<file path="src/rtl/cpu_ctrl_fsm.sv">
// ---------------------------------------------------------------------------
// cpu_ctrl_fsm -- multi-cycle control sequencer for the 16-bit CPU datapath.
//
// Walks each instruction through FETCH, DECODE, EXECUTE, MEM and WB, driving
// the register-file write enable, the memory request and the write-back
// select.  It handshakes with a variable-latency shared memory port.
//
// Optional feature macro: CPU_CTRL_PERF_CNT_EN
//   defined   -> cycle_cnt / retired_cnt performance counters are live
//   undefined -> both counters are tied to zero and carry no flops
//
// Ports:
//   clk          in   clock
//   reset        in   synchronous, active-high reset
//   start        in   leave IDLE and begin fetching
//   opcode       in   opcode from the instruction register
//   mem_ack      in   memory completes the current request this cycle
//   mem_req      out  memory request, held until mem_ack
//   mem_we       out  request is a write (ST)
//   addr_sel     out  0 = address from PC, 1 = address from ALU result
//   ir_load      out  capture memory read data into the instruction register
//   pc_inc       out  PC <= PC + 1
//   alu_op       out  opcode presented to the ALU (latched in DECODE)
//   rf_we        out  register-file write enable
//   wb_sel       out  0 = write back ALU result, 1 = memory data
//   busy         out  state is neither IDLE nor HALT
//   halted       out  in HALT
//   illegal_op   out  one-cycle pulse on an undefined opcode
//   cycle_cnt    out  cycles spent while busy
//   retired_cnt  out  instructions completed
// ---------------------------------------------------------------------------
module cpu_ctrl_fsm #(
  parameter int                  OPCODE_W = 6,
  parameter logic [OPCODE_W-1:0] HALT_OP  = 6'h3F,
  parameter int                  CNT_W    = 16
) (
  input  logic                clk,
  input  logic                reset,
  input  logic                start,
  input  logic [OPCODE_W-1:0] opcode,
  input  logic                mem_ack,
  output logic                mem_req,
  output logic                mem_we,
  output logic                addr_sel,
  output logic                ir_load,
  output logic                pc_inc,
  output logic [OPCODE_W-1:0] alu_op,
  output logic                rf_we,
  output logic                wb_sel,
  output logic                busy,
  output logic                halted,
  output logic                illegal_op,
  output logic [CNT_W-1:0]    cycle_cnt,
  output logic [CNT_W-1:0]    retired_cnt
);

  typedef enum logic [2:0] {
    S_IDLE   = 3'd0,
    S_FETCH  = 3'd1,
    S_DECODE = 3'd2,
    S_EXEC   = 3'd3,
    S_MEM    = 3'd4,
    S_WB     = 3'd5,
    S_HALT   = 3'd6
  } state_e;

  localparam logic [OPCODE_W-1:0] OP_ARITH_MAX = OPCODE_W'(7);
  localparam logic [OPCODE_W-1:0] OP_LD        = OPCODE_W'(8);
  localparam logic [OPCODE_W-1:0] OP_ST        = OPCODE_W'(9);

  // Opcode classification helpers.
  function automatic logic is_arith(input logic [OPCODE_W-1:0] op);
    return (op <= OP_ARITH_MAX);
  endfunction

  function automatic logic is_illegal(input logic [OPCODE_W-1:0] op);
    return !(is_arith(op) || (op == OP_LD) || (op == OP_ST) || (op == HALT_OP));
  endfunction

  state_e              state_q, state_d;
  logic [OPCODE_W-1:0] alu_op_q, alu_op_d;
  logic mem_req_q, mem_req_d;
  logic mem_we_q, mem_we_d;
  logic addr_sel_q, addr_sel_d;
  logic rf_we_q, rf_we_d;
  logic wb_sel_q, wb_sel_d;
  logic busy_q, busy_d;
  logic halted_q, halted_d;
  logic illegal_op_q, illegal_op_d;

  // Next-state logic plus Moore output decode of the *next* state, so the
  // registered outputs line up with the state they describe.
  always_comb begin
    state_d  = state_q;
    alu_op_d = alu_op_q;
    case (state_q)
      S_IDLE: begin
        if (start) state_d = S_FETCH;
        else       state_d = S_IDLE;
      end
      S_FETCH: begin
        if (mem_ack) state_d = S_DECODE;
        else         state_d = S_FETCH;
      end
      S_DECODE: begin
        alu_op_d = opcode;
        state_d  = S_EXEC;
      end
      S_EXEC: begin
        if (is_arith(alu_op_q))                              state_d = S_WB;
        else if ((alu_op_q == OP_LD) || (alu_op_q == OP_ST)) state_d = S_MEM;
        else if (alu_op_q == HALT_OP)                        state_d = S_HALT;
        else                                                 state_d = S_FETCH; // illegal: NOP
      end
      S_MEM: begin
        if (mem_ack) begin
          if (alu_op_q == OP_ST) state_d = S_FETCH;  // stores retire on ack
          else                   state_d = S_WB;
        end else begin
          state_d = S_MEM;
        end
      end
      S_WB:    state_d = S_FETCH;
      S_HALT:  state_d = S_HALT;
      default: state_d = S_IDLE;
    endcase

    mem_req_d    = (state_d == S_FETCH) || (state_d == S_MEM);
    mem_we_d     = (state_d == S_MEM) && (alu_op_d == OP_ST);
    addr_sel_d   = (state_d == S_MEM);
    rf_we_d      = (state_d == S_WB);
    wb_sel_d     = (state_d == S_WB) && (alu_op_d == OP_LD);
    busy_d       = (state_d != S_IDLE) && (state_d != S_HALT);
    halted_d     = (state_d == S_HALT);
    illegal_op_d = (state_d == S_EXEC) && is_illegal(alu_op_d);
  end

  // State, latched opcode and registered outputs.
  always_ff @(posedge clk) begin
    if (reset) begin
      state_q      <= S_IDLE;
      alu_op_q     <= {OPCODE_W{1'b0}};
      mem_req_q    <= 1'b0;
      mem_we_q     <= 1'b0;
      addr_sel_q   <= 1'b0;
      rf_we_q      <= 1'b0;
      wb_sel_q     <= 1'b0;
      busy_q       <= 1'b0;
      halted_q     <= 1'b0;
      illegal_op_q <= 1'b0;
    end else begin
      state_q      <= state_d;
      alu_op_q     <= alu_op_d;
      mem_req_q    <= mem_req_d;
      mem_we_q     <= mem_we_d;
      addr_sel_q   <= addr_sel_d;
      rf_we_q      <= rf_we_d;
      wb_sel_q     <= wb_sel_d;
      busy_q       <= busy_d;
      halted_q     <= halted_d;
      illegal_op_q <= illegal_op_d;
    end
  end

  assign mem_req    = mem_req_q;
  assign mem_we     = mem_we_q;
  assign addr_sel   = addr_sel_q;
  assign alu_op     = alu_op_q;
  assign rf_we      = rf_we_q;
  assign wb_sel     = wb_sel_q;
  assign busy       = busy_q;
  assign halted     = halted_q;
  assign illegal_op = illegal_op_q;

  // The fetch strobes must fire in the ack cycle itself, so they are the only
  // combinational outputs; reset still suppresses them.
  assign ir_load = (state_q == S_FETCH) && mem_ack && !reset;
  assign pc_inc  = (state_q == S_FETCH) && mem_ack && !reset;

`ifdef CPU_CTRL_PERF_CNT_EN
  logic [CNT_W-1:0] cycle_cnt_q, cycle_cnt_d;
  logic [CNT_W-1:0] retired_cnt_q, retired_cnt_d;
  logic             retire;

  // Completion events: WB exit, store ack, and the illegal EXECUTE cycle.
  always_comb begin
    retire = 1'b0;
    if (state_q == S_WB) begin
      retire = 1'b1;
    end else if ((state_q == S_MEM) && mem_ack && (alu_op_q == OP_ST)) begin
      retire = 1'b1;
    end else if ((state_q == S_EXEC) && is_illegal(alu_op_q)) begin
      retire = 1'b1;
    end else begin
      retire = 1'b0;
    end
    cycle_cnt_d   = cycle_cnt_q   + {{(CNT_W-1){1'b0}}, busy_q};
    retired_cnt_d = retired_cnt_q + {{(CNT_W-1){1'b0}}, retire};
  end

  // Performance counters; wrap naturally at 2^CNT_W.
  always_ff @(posedge clk) begin
    if (reset) begin
      cycle_cnt_q   <= {CNT_W{1'b0}};
      retired_cnt_q <= {CNT_W{1'b0}};
    end else begin
      cycle_cnt_q   <= cycle_cnt_d;
      retired_cnt_q <= retired_cnt_d;
    end
  end

  assign cycle_cnt   = cycle_cnt_q;
  assign retired_cnt = retired_cnt_q;
`else
  assign cycle_cnt   = {CNT_W{1'b0}};
  assign retired_cnt = {CNT_W{1'b0}};
`endif

endmodule
</file>
<file path="config.mk">
export PLATFORM = asap7
export DESIGN_NAME = cpu_ctrl_fsm
export DESIGN_NICKNAME = d
export VERILOG_FILES = /design/src/rtl/cpu_ctrl_fsm.sv
export SDC_FILE = /design/constraint.sdc
export NUM_CORES = 1
export LEC_CHECK = 0
export CAP_MARGIN = 20
export CORE_ASPECT_RATIO = 0.5
export CORE_MARGIN = 2.5
export CORE_UTILIZATION = 30
export CORNER = BC
export DETAILED_ROUTE_END_ITERATION = 8
export DONT_BUFFER_PORTS = 1
export GPL_ROUTABILITY_DRIVEN = 0
export HOLD_SLACK_MARGIN = 15.0
export PLACE_DENSITY = 0.46
export SYNTH_ARGS = -nofsm -noshare
export SYNTH_HDL_FRONTEND = slang
export SYNTH_SLANG_ARGS = --single-unit
</file>
<file path="constraint.sdc">
# times in ps, capacitances in fF
create_clock -name clk -period 258 [get_ports clk]
set_input_delay 51.6 -clock clk [delete_from_list [all_inputs] [get_ports clk]]
set_output_delay 51.6 -clock clk [all_outputs]
set_load 1 [all_outputs]
</file>
==> load_flow_metrics.sql, run 1 <==
INSERT INTO impl_metrics (metric_group, metric, value, unit) VALUES
('timing', 'grt_setup_unrepaired', 'false', ''),
('floorplan', 'dieWidth', '15.4', 'µm'),
('critical_path', 'cp.required', '206', 'ps'),
('layout', 'finish.cell_count_without_fillers', '182', ''),
('critical_path', 'reg2reg_to', 'illegal_op$_SDFF_PP0_', ''),
('critical_path', 'slowest_stage', 'DFFHQNx1_ASAP7_75t_R', ''),
('yosys', 'ys_seq_area_share', '30.5', '%'),
('yosys', 'synth_area_per_cell', '0.111', 'µm²'),
('floorplan', 'num_io_pins', '58', ''),
('flow_run', 'max_cap_violations', '0', ''),
('yosys', 'synth.largest_area_cell', 'DFFHQNx1_ASAP7_75t_R', ''),
('routing', 'm3_wire_len', '137', 'µm'),
('clocking', 'h-tree-depth', '1', ''),
('critical_path', 'setup.worst_path.start', 'state_q[2]$_SDFF_PP0_', ''),
('critical_path', 'critical_path.endpoint_type', 'output port', ''),
('global_route', 'grt_max_degree', '13', ''),
('routing', 'vias', '1034', ''),
('timing', 'finalClockSkew', '2.46', 'ps'),
('yosys', 'synth_adder_area_share', '0', '%'),
('routing', 'm4_length', '84', 'µm'),
('timing', 'maxClockFrequency', '4860', 'MHz'),
('layout', 'finish.net_count', '157', ''),
('placed_design', 'hpwl', '350', 'µm'),
('yosys', 'synth_compound_area_share', '16.6', '%'),
('power', 'static-leakage-power', '8.82', 'nW'),
('yosys', 'yosysWarnings', '1', ''),
('routing', 'firstDrtPassIters', '4', ''),
('placed_design', 'numPlacedInstances', '177', ''),
('routing', 'initialDrtViolationCount', '9', ''),
('layout', 'final_area', '16.4', 'µm²'),
('yosys', 'synthDominantCellAreaShare', '30.5', '%'),
('critical_path', 'max_stage_delay', '52', 'ps'),
('yosys', 'post_synth_xor_area_fraction', '1.08', '%'),
('timing', 'setup-tns-final', '0', 'ps'),
('timing', 'final.period_utilization', '79.7', '%'),
('routing', 'postRouteWirelength', '407', 'µm'),
('layout', 'postLayoutCoreUtil', '32.5', '%'),
('yosys', 'synthDistinctLibCells', '29', ''),
('global_route', 'grt_usage', '3.10', '%'),
('timing', 'max_slew.worst_pin.slew', '52.6', 'ps'),
('yosys', 'synth_simple_gate_area_share', '27.8', '%'),
('clocking', 'clock_tree.root_cell', 'BUFx2_ASAP7_75t_R', ''),
('routing', 'avgRoutedWirePerCell', '2.24', 'µm'),
('yosys', 'ys_ff_latch', '17', ''),
('timing', 'hold_viol_final', '0', ''),
('critical_path', 'setup.worst_path.end', 'pc_inc', ''),
('placed_design', 'dpl_cell_area', '15.8', 'µm²'),
('critical_path', 'setup.reg_to_reg.worst_slack', '62', 'ps'),
('routing', 'drt_drc_violations_left', '0', ''),
('floorplan', 'rows', '18', ''),
('layout', 'mostFrequentLayoutCells', 'TIELOx1_ASAP7_75t_R, INVx1_ASAP7_75t_R, DFFHQNx1_ASAP7_75t_R, OR3x1_ASAP7_75t_R, NOR2x1_ASAP7_75t_R', ''),
('critical_path', 'maximum_fanout_along_the_worst_path', '6', ''),
('routing', 'wirelength_m2', '154', 'µm'),
('clocking', 'clock_tree.buffer_depth', '2', ''),
('run_status', 'outcome', 'complete, no violations', ''),
('yosys', 'synth_area_leaders', 'DFFHQNx1_ASAP7_75t_R, BUFx2_ASAP7_75t_R, INVx1_ASAP7_75t_R, NOR2x1_ASAP7_75t_R, OR3x1_ASAP7_75t_R', ''),
('critical_path', 'r2r_cells', '5', ''),
('timing', 'setup_viol_count_final', '0', ''),
('clocking', 'clock_sink_count', '17', ''),
('layout', 'antenna-diode-count', '0', ''),
('floorplan', 'die_height', '10.2', 'µm'),
('floorplan', 'fp.coreArea', '50.4', 'µm²'),
('yosys', 'synth_comb_area_leader', 'simple AND/OR/NAND/NOR gates', ''),
('power', 'max-vdd-ir-drop', '3920', 'µV'),
('timing', 'final.min_clock_period', '206', 'ps'),
('clocking', 'cts.clk_slew.worst_paths', '24', 'ps'),
('critical_path', 'r2r_start', 'state_q[1]$_SDFF_PP0_', ''),
('critical_path', 'critPathArrivalTime', '154', 'ps'),
('floorplan', 'dieArea', '157', 'µm²'),
('critical_path', 'timing.critical_path.from_type', 'flip-flop', ''),
('floorplan', 'initial_cell_density_of_the_core', '32.3', '%');
repair_timing:
item | 4_1_cts | 5_1_grt
hold endpoints to repair | 6 | 0
setup buffers | 0 | 0
hold buffers | 1 | 0
cells in the mapped netlist:
library cell	instances
BUFx2_ASAP7_75t_R	34
INVx1_ASAP7_75t_R	22
DFFHQNx1_ASAP7_75t_R	17
NOR2x1_ASAP7_75t_R	8
OR3x1_ASAP7_75t_R	8
NAND2x1_ASAP7_75t_R	6
AND2x2_ASAP7_75t_R	4
OA211x2_ASAP7_75t_R	4
OAI21x1_ASAP7_75t_R	4
OR4x1_ASAP7_75t_R	4
AND3x2_ASAP7_75t_R	3
AOI21x1_ASAP7_75t_R	3
BUFx6f_ASAP7_75t_R	3
OA21x2_ASAP7_75t_R	3
OR2x2_ASAP7_75t_R	3
AND2x4_ASAP7_75t_R	2
AND3x1_ASAP7_75t_R	2
AND4x2_ASAP7_75t_R	2
AO21x1_ASAP7_75t_R	2
AO221x1_ASAP7_75t_R	2
AOI211x1_ASAP7_75t_R	2
AND5x1_ASAP7_75t_R	1
NAND2x2_ASAP7_75t_R	1
NOR2x2_ASAP7_75t_R	1
NOR3x1_ASAP7_75t_R	1
OA22x2_ASAP7_75t_R	1
OAI22x1_ASAP7_75t_R	1
TIELOx1_ASAP7_75t_R	1
XOR2x1_ASAP7_75t_R	1
metrics by stage:
stage / hold WS, ps / worst slack [ps]
global route: 29.9 / 45.3
floorplan: 55.6 / 74.9
detailed placement: 49.9 / 61.9
CTS: 30.4 / 51.1
finish: 32.1 / 52.3
global placement: 49.6 / 61.9
layout make-up:
| type | count | area [µm²] |
|---|---|---|
| inverter | 22 | 0.962 |
| timing repair buffer | 2 | 0.160 |
| clock buffer | 4 | 0.452 |
| tap | 36 | 1.05 |
| fill | 257 | 34.0 |
| tie | 32 | 1.40 |
| multi-input combinational | 69 | 7.39 |
| sequential | 17 | 4.96 |
worst max-delay path: cells and delay by family (launching register included):
family | cells | cell delay (ps)
flip-flops | 1 | 52
AND/OR/NAND/NOR | 2 | 43
buffers and inverters | 1 | 25
worst min path at each step:
stage	slack, ps	startpoint	end	depth (start not counted)
2_1_floorplan	56	alu_op[0]$_SDFF_PP0_	alu_op[0]$_SDFF_PP0_	3
3_3_place_gp	50	reset	alu_op[4]$_SDFF_PP0_	1
3_5_place_dp	50	reset	busy$_SDFF_PP0_	1
4_1_cts	30	opcode[3]	alu_op[3]$_SDFF_PP0_	3
5_1_grt	30	opcode[3]	alu_op[3]$_SDFF_PP0_	3
6_report	32	opcode[3]	alu_op[3]$_SDFF_PP0_	3
layer usage:
metal	vias up	GRT usage, %	part of all wire [%]
M7	-	0	0
M6	0	0	0
M5	0	1.68	7.4
M4	25	3.58	21
M3	79	4.63	34
M2	524	5.66	38
M1	406	-	-
flip-flops by register name, summed over array words and instances (netlist names):
signal / cells
addr_sel: 1
alu_op: 6
busy: 1
halted: 1
illegal_op: 1
mem_req: 1
mem_we: 1
rf_we: 1
state_q: 3
wb_sel: 1
cells by family after synthesis:
| kind of cell | count (synthesis) |
|---|---|
| buffers and inverters | 59 |
| and+or+nand+nor | 46 |
| AOI/OAI and AO/OA | 22 |
| DFF | 17 |
| xor gates and xnor gates | 1 |
| other | 1 |
power by group:
| part | internal [mW] | switching (mW) |
|---|---|---|
| clock network | 0.0419 | 0.0346 |
| registers | 0.108 | 0.00690 |
| logic | 0.0238 | 0.0381 |
Power figures use the tool's default switching activity.
==> inputs of run 2 (changes only) <==
==> constraint.sdc (replaced) <==
# times in ps, capacitances in fF
create_clock -name clk -period 210 [get_ports clk]
set_input_delay 42 -clock clk [delete_from_list [all_inputs] [get_ports clk]]
set_output_delay 42 -clock clk [all_outputs]
set_load 1 [all_outputs]
==> run 2 against run 1 <==
Net effect: clock power up 22%; cell area increased by 1.4%; clock-buffer cell count did not move; core utilization increased by 0.46 points; non-clock buffer count increased by 2; sequential power grew 23%; flip-flop and latch count unchanged; combinational power increased by 27%; critical path type unchanged; largest cell class unchanged.
==> load_flow_metrics.sql, run 2 (synthesized netlist as in run 1, its figures left out) <==
INSERT INTO impl_metrics (metric_group, metric, value, unit) VALUES
('run_status', 'outcome', 'complete, no violations', ''),
('routing', 'firstDrtPassIters', '4', ''),
('timing', 'grt_setup_unrepaired', 'false', ''),
('critical_path', 'max_stage_delay', '52', 'ps'),
('critical_path', 'criticalPathCategory', 'reg2out', ''),
('timing', 'setup-tns-final', '0', 'ps'),
('critical_path', 'cp.required', '168', 'ps'),
('critical_path', 'maximum_fanout_along_the_worst_path', '6', ''),
('critical_path', 'critPathArrivalTime', '152', 'ps'),
('clocking', 'h-tree-depth', '1', ''),
('power', 'static-leakage-power', '9.23', 'nW'),
('layout', 'finish.net_count', '159', ''),
('critical_path', 'worstPathBufferInverterCount', '1', ''),
('floorplan', 'num_io_pins', '58', ''),
('routing', 'drt_drc_violations_left', '0', ''),
('clocking', 'cts.clk_slew.worst_paths', '24', 'ps'),
('floorplan', 'dieWidth', '15.4', 'µm'),
('critical_path', 'slowest_stage', 'DFFHQNx1_ASAP7_75t_R', ''),
('layout', 'mostFrequentLayoutCells', 'TIELOx1_ASAP7_75t_R, INVx1_ASAP7_75t_R, DFFHQNx1_ASAP7_75t_R, OR3x1_ASAP7_75t_R, NOR2x1_ASAP7_75t_R', ''),
('timing', 'final.min_clock_period', '194', 'ps'),
('critical_path', 'cp_top_family', 'flip-flops', ''),
('critical_path', 'critical_path.endpoint_type', 'output port', ''),
('flow_run', 'max_cap_violations', '0', ''),
('layout', 'area_growth_syn_to_layout', '2.06', '%'),
('clocking', 'cts-buffers-inserted', '3', ''),
('routing', 'ant_nets_after_route', '0', ''),
('floorplan', 'die_height', '10.2', 'µm'),
('placed_design', 'dpl_cell_area', '16.1', 'µm²'),
('timing', 'hold_viol_final', '0', ''),
('hold_path', 'hp-class', 'in2reg', ''),
('timing', 'setup_viol_count_final', '0', ''),
('routing', 'post_drt_via_cell_ratio', '5.48', ''),
('routing', 'wirelength_m2', '157', 'µm'),
('critical_path', 'timing.critical_path.from_type', 'flip-flop', ''),
('routing', 'postRouteWirelength', '407', 'µm'),
('power', 'cellPowerDensity', '18900', 'mW/mm²'),
('placed_design', 'hpwl', '350', 'µm'),
('layout', 'largest_reg_flops', '6', ''),
('clocking', 'tritoncts', 'done', ''),
('timing', 'maxSlewHeadroom', '83.4', '%'),
('clocking', 'postCtsSetupRepairBufs', '0', ''),
('global_route', 'grt_pass1_wl', '593', 'µm'),
('layout', 'layout-drive-gt1-share', '21.6', '%'),
('clocking', 'clock_sink_count', '17', ''),
('floorplan', 'rows', '18', ''),
('timing', 'hold_ws', '21.4', 'ps'),
('clocking', 'clock_tree.root_cell', 'BUFx2_ASAP7_75t_R', ''),
('layout', 'final_area', '16.6', 'µm²'),
('clocking', 'clock_tree.buffer_depth', '2', ''),
('critical_path', 'critical_path.cell_chain', 'INVx1, OR3x1, NOR2x1', ''),
('power', 'p_total', '313', 'µW'),
('layout', 'layout.cells.most_common', 'TIELOx1_ASAP7_75t_R', ''),
('placed_design', 'count_of_input_and_output_buffers', '0', ''),
('timing', 'maxClockFrequency', '5150', 'MHz'),
('routing', 'avgRoutedWirePerCell', '2.21', 'µm'),
('floorplan', 'dieArea', '157', 'µm²'),
('layout', 'antenna-diode-count', '0', ''),
('timing', 'finalClockSkew', '2.76', 'ps'),
('routing', 'vias', '1009', ''),
('routing', 'initialDrtViolationCount', '37', ''),
('floorplan', 'initial_cell_density_of_the_core', '32.3', '%'),
('global_route', 'number_of_global_route_vias_before_repair', '976', ''),
('floorplan', 'fp.coreArea', '50.4', 'µm²'),
('global_route', 'grt_max_degree', '13', ''),
('global_route', 'grt.overflow.total', '0', ''),
('timing', 'max_slew.worst_pin.slew', '53.0', 'ps'),
('routing', 'm3_wire_len', '140', 'µm'),
('power', 'max-vdd-ir-drop', '3920', 'µV'),
('clocking', 'worstSkewPairLatency', '34', 'ps'),
('timing', 'final_slew_violations', '0', ''),
('layout', 'postLayoutCoreUtil', '33.0', '%'),
('global_route', 'grt_usage', '3.12', '%'),
('critical_path', 'setup.reg_to_reg.worst_slack', '20', 'ps'),
('routing', 'm4_length', '83', 'µm'),
('timing', 'final.period_utilization', '92.4', '%');
## run 2: cell types whose count changed in the layout (fill, tap and decap cells not counted)
cell,before,now
BUFx6f_ASAP7_75t_R,0,1
BUFx3_ASAP7_75t_R,1,2
## run 2: repair_timing
action / in CTS / in global routing
endpoints found under the setup margin: 0 / 0
hold buffers: 1 / 0
gates resized for setup: 0 / 0
endpoints found under the hold margin: 6 / 0
## run 2: cell type report
| class | instances | area (µm²) |
|---|---|---|
| fillers | 270 | 33.8 |
| multi-input cells | 69 | 7.39 |
| flip-flops and latches | 17 | 4.96 |
| tie cells | 32 | 1.40 |
| well taps | 36 | 1.05 |
| inverters | 22 | 0.962 |
| clock buffers | 4 | 0.452 |
| repair buffers | 4 | 0.394 |
## run 2: worst min-delay path: stages
cell	delay [ps]
INVx1_ASAP7_75t_R	5
AO21x1_ASAP7_75t_R	15
NOR2x1_ASAP7_75t_R	7
## run 2: metrics by stage
stage          instances  worst slack (ps)
2_1_floorplan        177              26.9
3_3_place_gp         179              14.5
3_5_place_dp         179              14.0
4_1_cts              184              14.1
5_1_grt              184              9.74
6_report             184              16.0
## run 2: path summary, 6_finish.rpt
check                        startpoint                    end  cells after the start
setup / recovery  state_q[2]$_SDFF_PP0_                 pc_inc                      3
hold / removal                opcode[3]   alu_op[3]$_SDFF_PP0_                      3
setup reg to reg  state_q[0]$_SDFF_PP0_  illegal_op$_SDFF_PP0_                      5
hold reg to reg   state_q[1]$_SDFF_PP0_        busy$_SDFF_PP0_                      2
## run 2: layer usage
metal / share of wire [%] / GRT usage, %
M4: 20 / 3.31
M3: 34 / 4.61
M5: 6.1 / 1.41
M6: 0 / 0
M2: 39 / 6.21
M7: 0 / 0
## run 2: report_power, final
group	internal, mW	leakage, nW	switching (mW)	total (mW)
Clock	0.0515	0.359	0.0416	0.0931
Combinational	0.0310	6.09	0.0479	0.0789
Sequential	0.133	2.78	0.00793	0.141
Total	0.216	9.23	0.0974	0.313
